**config.mk**
```make
export PLATFORM = asap7
export DESIGN_NAME = alu_seq
export DESIGN_NICKNAME = d
export VERILOG_FILES = /design/src/rtl/alu_seq.sv
export SDC_FILE = /design/constraint.sdc
export NUM_CORES = 1
export LEC_CHECK = 0
export BUFFER_PORTS_ARGS = -buffer_cell BUFx2_ASAP7_75t_R
export CAP_MARGIN = 0
export CORE_ASPECT_RATIO = 1.4
export CORE_UTILIZATION = 62
export CORNER = TC
export DETAILED_ROUTE_END_ITERATION = 8
export PLACE_DENSITY = 0.93
export SLEW_MARGIN = 20
export SYNTH_ARGS = -nofsm -noshare
export SYNTH_HDL_FRONTEND = slang
export SYNTH_SLANG_ARGS = --single-unit
```
**constraint.sdc**
```tcl
# times in ps, capacitances in fF
create_clock -name clk -period 1170 [get_ports clk]
set_input_delay 58.5 -clock clk [delete_from_list [all_inputs] [get_ports clk]]
set_output_delay 58.5 -clock clk [all_outputs]
set_load 1 [all_outputs]
```
**src/rtl/alu_seq.sv**
```systemverilog
// Sequential ALU: single-cycle base integer ops plus iterative multiply/divide behind valid/ready.
// Optional macro ALU_SEQ_FAST_SPECIAL_EN: zero-operand multiply, divide-by-zero and signed overflow finish at accept.
module alu_seq #(
  parameter int WIDTH   = 32,
  parameter int SHAMT_W = $clog2(WIDTH)
) (
  input  logic             clk,
  input  logic             rst,
  input  logic             flush,
  input  logic             in_valid,
  output logic             in_ready,
  input  logic [4:0]       op,
  input  logic [WIDTH-1:0] lhs,
  input  logic [WIDTH-1:0] rhs,
  output logic             out_valid,
  input  logic             out_ready,
  output logic [WIDTH-1:0] out,
  output logic             out_bit0,
  output logic             busy
);

  localparam int CNT_W = $clog2(WIDTH);
  localparam logic [WIDTH-1:0] MIN_VAL = {1'b1, {(WIDTH-1){1'b0}}};
  localparam logic [WIDTH-1:0] ONES    = {WIDTH{1'b1}};
`ifdef ALU_SEQ_FAST_SPECIAL_EN
  localparam bit FAST_SPECIAL = 1'b1;
`else
  localparam bit FAST_SPECIAL = 1'b0;
`endif

  typedef enum logic [1:0] {IDLE, BUSY, DONE} state_t;

  state_t               state_q;
  logic [4:0]           op_q;
  logic [2*WIDTH-1:0]   acc_q, acc_d;
  logic [WIDTH-1:0]     opnd_q;
  logic                 neg_q, neg_rem_q, spec_q;
  logic [WIDTH-1:0]     spec_res_q;
  logic [CNT_W-1:0]     cnt_q;
  logic [WIDTH-1:0]     out_q;
  logic                 out_valid_q, busy_q;

  logic                 accept_s, is_mul_s, is_div_s, is_multi_s;
  logic                 lhs_sgn_s, rhs_sgn_s, sa_s, sb_s, spec_s;
  logic [WIDTH-1:0]     a_mag_s, b_mag_s, spec_res_s, opnd_init_s;
  logic [2*WIDTH-1:0]   acc_init_s, prod_s;
  logic [WIDTH:0]       mul_sum_s, div_cand_s, div_diff_s;
  logic [WIDTH-1:0]     quo_s, rem_s, final_s;

  function automatic logic [WIDTH-1:0] alu_fn(input logic [4:0] o,
                                              input logic [WIDTH-1:0] a,
                                              input logic [WIDTH-1:0] b);
    logic [SHAMT_W-1:0] sh;
    sh = b[SHAMT_W-1:0];
    case (o)
      5'd1:    alu_fn = a + b;
      5'd2:    alu_fn = a - b;
      5'd3:    alu_fn = {{(WIDTH-1){1'b0}}, ($signed(a) < $signed(b))};
      5'd4:    alu_fn = {{(WIDTH-1){1'b0}}, (a < b)};
      5'd5:    alu_fn = a ^ b;
      5'd6:    alu_fn = a | b;
      5'd7:    alu_fn = a & b;
      5'd8:    alu_fn = a << sh;
      5'd9:    alu_fn = a >> sh;
      5'd10:   alu_fn = $signed(a) >>> sh;
      5'd11:   alu_fn = {{(WIDTH-1){1'b0}}, (a == b)};
      default: alu_fn = '0;
    endcase
  endfunction

  assign in_ready  = (state_q == IDLE) || ((state_q == DONE) && out_ready);
  assign accept_s  = in_valid && in_ready;
  assign out       = out_q;
  assign out_valid = out_valid_q;
  assign out_bit0  = out_q[0];
  assign busy      = busy_q;

  // Decode a new op: operand magnitudes, sign flags and architected special-case results.
  always_comb begin
    is_mul_s   = (op >= 5'd12) && (op <= 5'd15);
    is_div_s   = (op >= 5'd16) && (op <= 5'd19);
    is_multi_s = is_mul_s || is_div_s;
    lhs_sgn_s  = (op == 5'd13) || (op == 5'd14) || (op == 5'd16) || (op == 5'd18);
    rhs_sgn_s  = (op == 5'd13) || (op == 5'd16) || (op == 5'd18);
    sa_s       = lhs_sgn_s && lhs[WIDTH-1];
    sb_s       = rhs_sgn_s && rhs[WIDTH-1];
    a_mag_s    = sa_s ? -lhs : lhs;
    b_mag_s    = sb_s ? -rhs : rhs;
    spec_s     = 1'b0;
    spec_res_s = '0;
    if (is_mul_s) begin
      spec_s = (lhs == '0) || (rhs == '0);
    end else if (is_div_s) begin
      // op[1] selects remainder, op[0] selects unsigned
      if (rhs == '0) begin
        spec_s     = 1'b1;
        spec_res_s = op[1] ? lhs : ONES;
      end else if (!op[0] && (lhs == MIN_VAL) && (rhs == ONES)) begin
        spec_s     = 1'b1;
        spec_res_s = op[1] ? '0 : lhs;
      end else begin
        spec_s = 1'b0;
      end
    end else begin
      spec_s = 1'b0;
    end
    acc_init_s  = is_div_s ? {{WIDTH{1'b0}}, a_mag_s} : {{WIDTH{1'b0}}, b_mag_s};
    opnd_init_s = is_div_s ? b_mag_s : a_mag_s;
  end

  // One shift-add or restoring-divide step, plus the sign-corrected result of the last step.
  always_comb begin
    mul_sum_s  = {1'b0, acc_q[2*WIDTH-1:WIDTH]} + (acc_q[0] ? {1'b0, opnd_q} : {(WIDTH+1){1'b0}});
    div_cand_s = {acc_q[2*WIDTH-1:WIDTH], acc_q[WIDTH-1]};
    div_diff_s = div_cand_s - {1'b0, opnd_q};
    if (op_q[4]) begin
      acc_d = div_diff_s[WIDTH] ? {div_cand_s[WIDTH-1:0], acc_q[WIDTH-2:0], 1'b0}
                                : {div_diff_s[WIDTH-1:0], acc_q[WIDTH-2:0], 1'b1};
    end else begin
      acc_d = {mul_sum_s, acc_q[WIDTH-1:1]};
    end
    prod_s = neg_q ? -acc_d : acc_d;
    quo_s  = neg_q ? -acc_d[WIDTH-1:0] : acc_d[WIDTH-1:0];
    rem_s  = neg_rem_q ? -acc_d[2*WIDTH-1:WIDTH] : acc_d[2*WIDTH-1:WIDTH];
    if (spec_q) begin
      final_s = spec_res_q;
    end else begin
      case (op_q)
        5'd12:                final_s = prod_s[WIDTH-1:0];
        5'd13, 5'd14, 5'd15:  final_s = prod_s[2*WIDTH-1:WIDTH];
        5'd16, 5'd17:         final_s = quo_s;
        5'd18, 5'd19:         final_s = rem_s;
        default:              final_s = '0;
      endcase
    end
  end

  // Control FSM with registered result, valid and busy.
  always_ff @(posedge clk) begin
    if (rst || flush) begin
      state_q     <= IDLE;
      out_valid_q <= 1'b0;
      out_q       <= '0;
      busy_q      <= 1'b0;
      cnt_q       <= '0;
      op_q        <= 5'd0;
      acc_q       <= '0;
      opnd_q      <= '0;
      neg_q       <= 1'b0;
      neg_rem_q   <= 1'b0;
      spec_q      <= 1'b0;
      spec_res_q  <= '0;
    end else if (accept_s) begin
      op_q       <= op;
      acc_q      <= acc_init_s;
      opnd_q     <= opnd_init_s;
      neg_q      <= sa_s ^ sb_s;
      neg_rem_q  <= sa_s;
      spec_q     <= spec_s;
      spec_res_q <= spec_res_s;
      cnt_q      <= '0;
      if (is_multi_s && !(FAST_SPECIAL && spec_s)) begin
        state_q     <= BUSY;
        busy_q      <= 1'b1;
        out_valid_q <= 1'b0;
      end else begin
        state_q     <= DONE;
        busy_q      <= 1'b0;
        out_valid_q <= 1'b1;
        out_q       <= is_multi_s ? spec_res_s : alu_fn(op, lhs, rhs);
      end
    end else begin
      case (state_q)
        BUSY: begin
          acc_q <= acc_d;
          if (cnt_q == CNT_W'(WIDTH-1)) begin
            state_q     <= DONE;
            busy_q      <= 1'b0;
            out_valid_q <= 1'b1;
            out_q       <= final_s;
            cnt_q       <= '0;
          end else begin
            cnt_q <= cnt_q + CNT_W'(1);
          end
        end
        DONE: begin
          if (out_ready) begin
            state_q     <= IDLE;
            out_valid_q <= 1'b0;
          end else begin
            state_q <= DONE;
          end
        end
        default: state_q <= IDLE;
      endcase
    end
  end

endmodule

```
==> results of run 1 <==
## metal layers
layer	track usage	part of all wire
M2	0.3361	0.23
M5	0.1280	0.11
M4	0.04124	0.15
M6	0.0009651	0.0017
M3	0.4177	0.51
M7	0.01214	0.0073
## synthesized netlist by cell type, types with 4 or more instances
master    count
XNOR2x2     222
FAx1          5
OAI22x1     101
NOR2x1      241
AND2x2      350
OR3x1       140
OAI21x1      65
AOI221x1      9
AO221x1      90
AOI21x1      83
NOR3x1       12
AO21x1      454
OA31x2       14
OA22x2       22
OR4x1        53
OA21x2      204
AO22x1       30
OR2x2       113
DFFHQNx1    177
OR5x1        19
AO31x2       27
AND4x1       86
INVx1       218
OA211x2     169
AO211x2      12
AND3x1      133
MAJx2        72
NAND2x1     209
OA221x2       4
BUFx2       361
AO222x2       6
AO32x1      102
XOR2x2       94
AND5x1       19
NAND3x1       8
AOI22x1      15
AOI211x1     41
## path summary, 6_finish.rpt
| kind | start | end | slack (ps) | cells after the start |
|---|---|---|---|---|
| max reg2reg | acc_q[44] | out[31] | 316 | 15 |
| min | lhs[8] | spec_res_q[8] | 17 | 3 |
| min reg2reg | spec_res_q[10] | spec_res_q[10] | 53 | 1 |
| max | acc_q[44] | out[31] | 316 | 15 |
## layout by cell type, fill, tap and decap left out, types with 30 or more instances in the layout
cell,instances
AND2x2,350
OR4x1,53
AO22x1,30
BUFx2,109
OA211x2,169
MAJx2,72
AO32x1,102
AOI211x1,41
XOR2x2,94
AND4x1,86
AO21x1,452
OR3x1,140
OA21x2,204
DFFHQNx1,174
OAI21x1,65
AOI21x1,83
XNOR2x2,222
NAND2x1,209
NOR2x1,241
OAI22x1,101
AO221x1,90
AND3x1,133
INVx1,216
OR2x2,113
## final cells by class
class / count / area, µm² / area share
clock buffer: 23 / 6.780 / 0.01525
clock inverter: 9 / 1.400 / 0.003148
inverter: 218 / 9.579 / 0.02154
tap: 234 / 6.823 / 0.01534
timing repair buffer: 139 / 10.82 / 0.02433
sequential: 177 / 51.67 / 0.1162
multi-input combinational: 3231 / 357.6 / 0.8042
## kinds of logic (layout without fill, tap and decap cells)
group                    after synthesis  count (layout)
AO/OA/AOI/OAI                       1455            1455
XOR/XNOR                             316             316
adder cells (fa/ha/maj)               77              77
buffers and inverters                584             389
flip-flops                           177             177
AND/OR/NAND/NOR                     1383            1383
## through the flow
step           setup slack, ps  cells  total power (W)  hold slack, ps  instance area [µm²]
3_5_place_dp             342.5   3997        0.0005393           52.42                436.2
4_1_cts                  337.4   4029        0.0007480           12.40                444.4
6_report                 315.6   4031        0.0007590           17.32                444.7
2_1_floorplan            354.7   3992        0.0004975           49.40                445.7
5_1_grt                  305.3   4031        0.0007682           14.92                444.7
3_3_place_gp             347.8   3997        0.0005361           51.69                436.2
## sequential cells by signal (all words and copies together) (netlist names)
| signal | flops |
|---|---|
| neg_q | 1 |
| neg_rem_q | 1 |
| acc_q | 64 |
| spec_q | 1 |
| cnt_q | 5 |
| out | 32 |
| op_q | 5 |
| spec_res_q | 32 |
| state_q | 2 |
| busy | 1 |
| opnd_q | 32 |
| out_valid | 1 |
## worst min-delay path: stages
cell and delay (ps):
BUFx2 29, NOR2x1 17, OAI22x1 10
## power by group
group / internal (W) / switching, W
clock: 0.000128 / 0.0000858
combinational: 0.000158 / 0.000190
sequential: 0.000186 / 0.00000975
==> results.sh, run 1 <==
export IMPL_fillCellCount=3368
export IMPL_place_hpwl_um=10820
export IMPL_m4_length_um=2050
export IMPL_ioPinCount=110
export IMPL_grt_use_total=0.1913
export IMPL_cts_setup_buffers=0
export IMPL_wire_per_inst_um=3.453
export IMPL_synthToLayoutAreaGrowth_pct=-0.2192
export IMPL_first_pass_iters=8
export IMPL_postSynthAreaPerCell_um2=0.1116
export IMPL_setup_tns_ps=0
export IMPL_critPathBufInv=1
export IMPL_cts_path_max_buffers=2
export IMPL_final_util=0.6221
export IMPL_endpoint_kind="flip-flop"
export IMPL_leakagePower_nw=404.2
export IMPL_vias=40700
export IMPL_drt_m2_wl_um=3158
export IMPL_wl_m3_um=7042
export IMPL_io_buffers=109
export IMPL_p_per_area_nw_per_um2=1707
export IMPL_ir_drop_v=0.001243
export IMPL_core_um2=714.8
export IMPL_ys_seq_elements=177
export IMPL_synth_fp_nets=4071
export IMPL_vias_per_cell=10.10
export IMPL_crit_family="simple AND/OR/NAND/NOR gates"
export IMPL_yosysTopAreaCell="DFFHQNx1"
export IMPL_postRouteAntennaNets=0
export IMPL_drtIter0Drc=1322
export IMPL_drive_gt1_frac=0.3935
export IMPL_crit_path_top_delay_cell="DFFHQNx1"
export IMPL_die_y_um=33.72
export IMPL_cts_hold_buf=0
export IMPL_synth_ff_type="DFFHQNx1"
export IMPL_cts_buffers=17
export IMPL_crit_path_start_kind="flip-flop"
export IMPL_cts_resized=0
export IMPL_period_share=0.7303
export IMPL_worstPathRequired_ps=1243
export IMPL_rows=117
export IMPL_synth_compound_area_frac=0.3834
export IMPL_cts_sinks=177
export IMPL_die_w_um=24.66
export IMPL_path_cells="INVx1, AO22x1, AO32x1, OR3x1, OAI21x1, OA211x2, OR3x1, AO221x1, AND4x1, AND2x2, AND4x1, AND3x1, AOI211x1, OR5x1, AO32x1"
export IMPL_start_util=0.6235
export IMPL_synth_cells=3992
export IMPL_ys_types=42
export IMPL_worst_pin_slew_ps=250.2
export IMPL_relSlewSlack=0.2181
export IMPL_clk_latency_ps=86
export IMPL_synth_fa_ha_area_frac=0.02349
export IMPL_worstSetupPathType="reg2reg"
export IMPL_grt_pass1_vias=35820
export IMPL_fin_crit_ps=854.4
export IMPL_critical_path_max_stage_delay_ps=96
export IMPL_outcome="finished, final reports clean"
export IMPL_htree_levels=4
export IMPL_clock_skew_ps=9.718
export IMPL_rsz0062_at_grt="false"
export IMPL_async_flop_share=0
export IMPL_drv_slew=0
export IMPL_yosysWarnings=1
export IMPL_antennaDiodeCount=0
export IMPL_setup_viol=0
export IMPL_hold_class="in2reg"
export IMPL_synth_area_um2=445.7
export IMPL_synth_area_leaders="DFFHQNx1 12%, AO21x1 8.9%, XNOR2x2 8.0%, AND2x2 6.9%, BUFx2 5.9%"
export IMPL_gp_congestion=0.7361
export IMPL_die_area_um2=831.5
export IMPL_critPathMaxFanout=16
export IMPL_grt_ovfl_total=0
export IMPL_synth_sequential_area_ratio=0.1158
export IMPL_synth_comb_area_leader="compound AO/OA/AOI/OAI gates"
export IMPL_yosys_area_share_simple=0.2818
export IMPL_netlist_area_leader_share=0.1158
export IMPL_synth_xor_area_frac=0.1137
export IMPL_cts_tree="built"
export IMPL_root_buffer="BUFx8"
export IMPL_nets=3863
export IMPL_grt_pass1_wl_um=19990
export IMPL_drc=0
export IMPL_hold_viol_final=0
export IMPL_cp_arrival_ps=927
export IMPL_grt_max_degree=83
export IMPL_maxCapViolations=0
export IMPL_max_freq_ghz=1.170
export IMPL_path_clk_slew_ps=14
export IMPL_drt_wl_total_um=13920
Power figures use the tool's default switching activity.
==> run 2: changes to the inputs <==
ABC_AREA = 1   (was default)
CORE_UTILIZATION = 58   (was 62)
PLACE_DENSITY = 0.91   (was 0.93)
clock period = 710 ps   (was 1170 ps; I/O delays follow)
==> results.sh, run 2 <==
export IMPL_async_flop_share=0
export IMPL_wl_m3_um=7511
export IMPL_path_clk_slew_ps=18
export IMPL_worstPathRequired_ps=781
export IMPL_relSlewSlack=0.02418
export IMPL_ioPinCount=110
export IMPL_synth_cells=4675
export IMPL_synth_fp_nets=4754
export IMPL_fin_crit_ps=701.2
export IMPL_synth_sequential_area_ratio=0.1088
export IMPL_grt_ovfl_total=0
export IMPL_layout_common_cells="550 x INVx1, 510 x NAND2x1, 498 x NOR2x1, 496 x AO21x1, 390 x AOI21x1"
export IMPL_largest_reg_flops=64
export IMPL_max_freq_ghz=1.426
export IMPL_drtIter0Drc=1102
export IMPL_cts_sinks=177
export IMPL_cts_path_max_buffers=2
export IMPL_m4_length_um=2097
export IMPL_drive_gt1_frac=0.2484
export IMPL_core_um2=814.7
export IMPL_die_w_um=26.17
export IMPL_yosysTopAreaCell="DFFHQNx1"
export IMPL_maxCapViolations=0
export IMPL_synth_common_cells="557 x INVx1, 510 x NAND2x1, 498 x NOR2x1, 496 x AO21x1, 390 x AOI21x1"
export IMPL_ys_seq_elements=177
export IMPL_switching_share=0.4145
export IMPL_rr_worst_depth=22
export IMPL_wire_per_inst_um=3.010
export IMPL_crit_path_top_delay_cell="DFFHQNx1"
export IMPL_top_register="acc_q"
export IMPL_drc=0
export IMPL_endpoint_kind="flip-flop"
export IMPL_rsz0062_at_grt="true"
export IMPL_clock_skew_ps=14.84
export IMPL_cp_arrival_ps=772
export IMPL_root_buffer="BUFx8"
export IMPL_rows=125
export IMPL_leakagePower_nw=460.3
export IMPL_drt_wl_total_um=14810
export IMPL_yosysWarnings=1
export IMPL_htree_levels=4
export IMPL_fin_total_pwr_w=0.001252
export IMPL_setup_tns_ps=0
export IMPL_pwr_share_comb=0.487
export IMPL_antennaDiodeCount=0
export IMPL_worst_pin_slew_ps=312.3
export IMPL_postSynthAreaPerCell_um2=0.1015
export IMPL_cts_resized=0
export IMPL_grt_pass1_wl_um=21310
export IMPL_cts_buffers=17
export IMPL_critPathMaxFanout=14
export IMPL_hold_viol_final=0
export IMPL_hold_class="in2reg"
export IMPL_outcome="finished, final reports clean"
export IMPL_die_y_um=35.84
export IMPL_grt_pass1_vias=39260
export IMPL_whs_path_depth=4
export IMPL_path_cells="INVx1, NAND2x1, AOI21x1, AOI21x1, OAI21x1, AOI21x1, NAND3x2, NAND2x2, BUFx6f, BUFx6f, AOI21x1, AOI21x1, NAND2x1, NOR2x1, NAND2x1, NOR2x1, NAND3x1, AOI21x1, OAI21x1, AOI21x1, OAI21x1, AOI21x1"
export IMPL_synth_most_common_cell="INVx1"
export IMPL_final_common_cell="INVx1"
export IMPL_grt_use_total=0.1845
export IMPL_place_hpwl_um=12200
export IMPL_gp_congestion=0.7314
export IMPL_synth_area_um2=474.4
export IMPL_synthToLayoutAreaGrowth_pct=2.753
export IMPL_vias=43350
export IMPL_p_clk_frac=0.263
export IMPL_cts_tree="built"
export IMPL_ir_drop_v=0.002542
export IMPL_power_switching_w=0.0005191
export IMPL_fillCellCount=3766
export IMPL_synth_ff_type="DFFHQNx1"
export IMPL_start_util=0.5824
export IMPL_postRouteAntennaNets=0
export IMPL_cpMostUsedCell="AOI21x1"
export IMPL_setup_viol=0
export IMPL_crit_path_start_kind="flip-flop"
export IMPL_io_buffers=109
export IMPL_worstSetupPathType="reg2reg"
export IMPL_drv_slew=0
export IMPL_clk_latency_ps=89
export IMPL_netlist_area_leader_share=0.1088
export IMPL_p_seq_frac=0.250
export IMPL_final_util=0.5984
export IMPL_critical_path_max_stage_delay_ps=70
export IMPL_crit_family="compound AO/OA/AOI/OAI gates"
export IMPL_ys_types=42
export IMPL_vias_per_cell=8.811
export IMPL_p_per_area_nw_per_um2=2569
export IMPL_critPathBufInv=3
export IMPL_multiInputGateArea_um2=377.4
export IMPL_critical_path_depth=22
export IMPL_seq_area_um2=51.66
export IMPL_nets=4736
export IMPL_first_pass_iters=5
export IMPL_period_share=0.9876
export IMPL_die_area_um2=937.9
export IMPL_grt_max_degree=77
export IMPL_p_int_w=0.0007328
export IMPL_synth_area_leaders="DFFHQNx1 11%, AOI21x1 9.6%, NAND2x1 9.4%, NOR2x1 9.2%, AO21x1 9.1%"
export IMPL_drt_m2_wl_um=3487
run 2: cell types whose count changed in the layout (fill, tap and decap cells not counted), moves of 142 or more:
cell,change
AOI21x1,+307
INVx1,+334
OA211x2,-142
NAND2x1,+301
OAI21x1,+269
XNOR2x2,-181
NOR2x1,+257
run 2: stage by stage:
step	std cells	hold slack (ps)	worst slack, ps	cell area (µm²)
final	4920	3.037	8.786	487.5
after global routing	4920	4.366	-0.6152	487.5
after CTS	4914	0.1010	26.64	486.9
after detailed placement	4873	52.28	39.37	479.2
after global placement	4873	52.16	45.89	479.2
after floorplan	4675	42.59	83.91	474.4
run 2: repair_timing:
item	in CTS	in global routing
hold buffers	9	0
setup buffers	0	6
endpoints found under the setup margin	0	3
endpoints found under the hold margin	6	0
run 2: cell families (layout without fill, tap and decap cells):
kind of cell	after synthesis	in the layout	synth area share
and+or+nand+nor	1834	1834	0.3534
xor gates and xnor gates	207	207	0.07001
DFF	177	177	0.1088
buffers and inverters	832	827	0.09567
AOI/OAI and AO/OA	1617	1617	0.3692
adders and majority gates	8	8	0.002981
run 2: path summary, 6_finish.rpt:
check        startpoint         end  slack (ps)
max           acc_q[49]     out[31]           9
min reg2reg      out[8]      out[8]          52
max reg2reg   acc_q[49]     out[31]           9
min           out_ready  state_q[1]           3
run 2: layout make-up:
type | count | share of cell area
clock buffer | 21 | 0.01259
tap | 250 | 0.01495
timing repair buffer | 224 | 0.03846
inverter | 571 | 0.05189
multi-input combinational | 3666 | 0.7742
sequential | 177 | 0.1060
clock inverter | 11 | 0.001914
run 2: layer usage:
layer	GRT usage	vias up	part of all wire
M7	0.01901	-	0.011
M6	0.001214	43	0.0026
M5	0.1127	55	0.10
M4	0.03522	930	0.14
M3	0.4044	4474	0.51
M2	0.3301	22300	0.24
M1	-	15550	-
run 2: power groups by stage:
stage                     logic, W  clock network [W]  registers, W
after floorplan           0.000507                  0      0.000320
after global routing      0.000621           0.000334      0.000314
after global placement    0.000582                  0      0.000322
final                     0.000609           0.000329      0.000314
after detailed placement  0.000590                  0      0.000322
after CTS                 0.000592           0.000326      0.000314
run 2: worst min-delay path, stage by stage:
cell     delay (ps)
BUFx2            13
INVx1             8
AND3x1           16
OA211x2          30
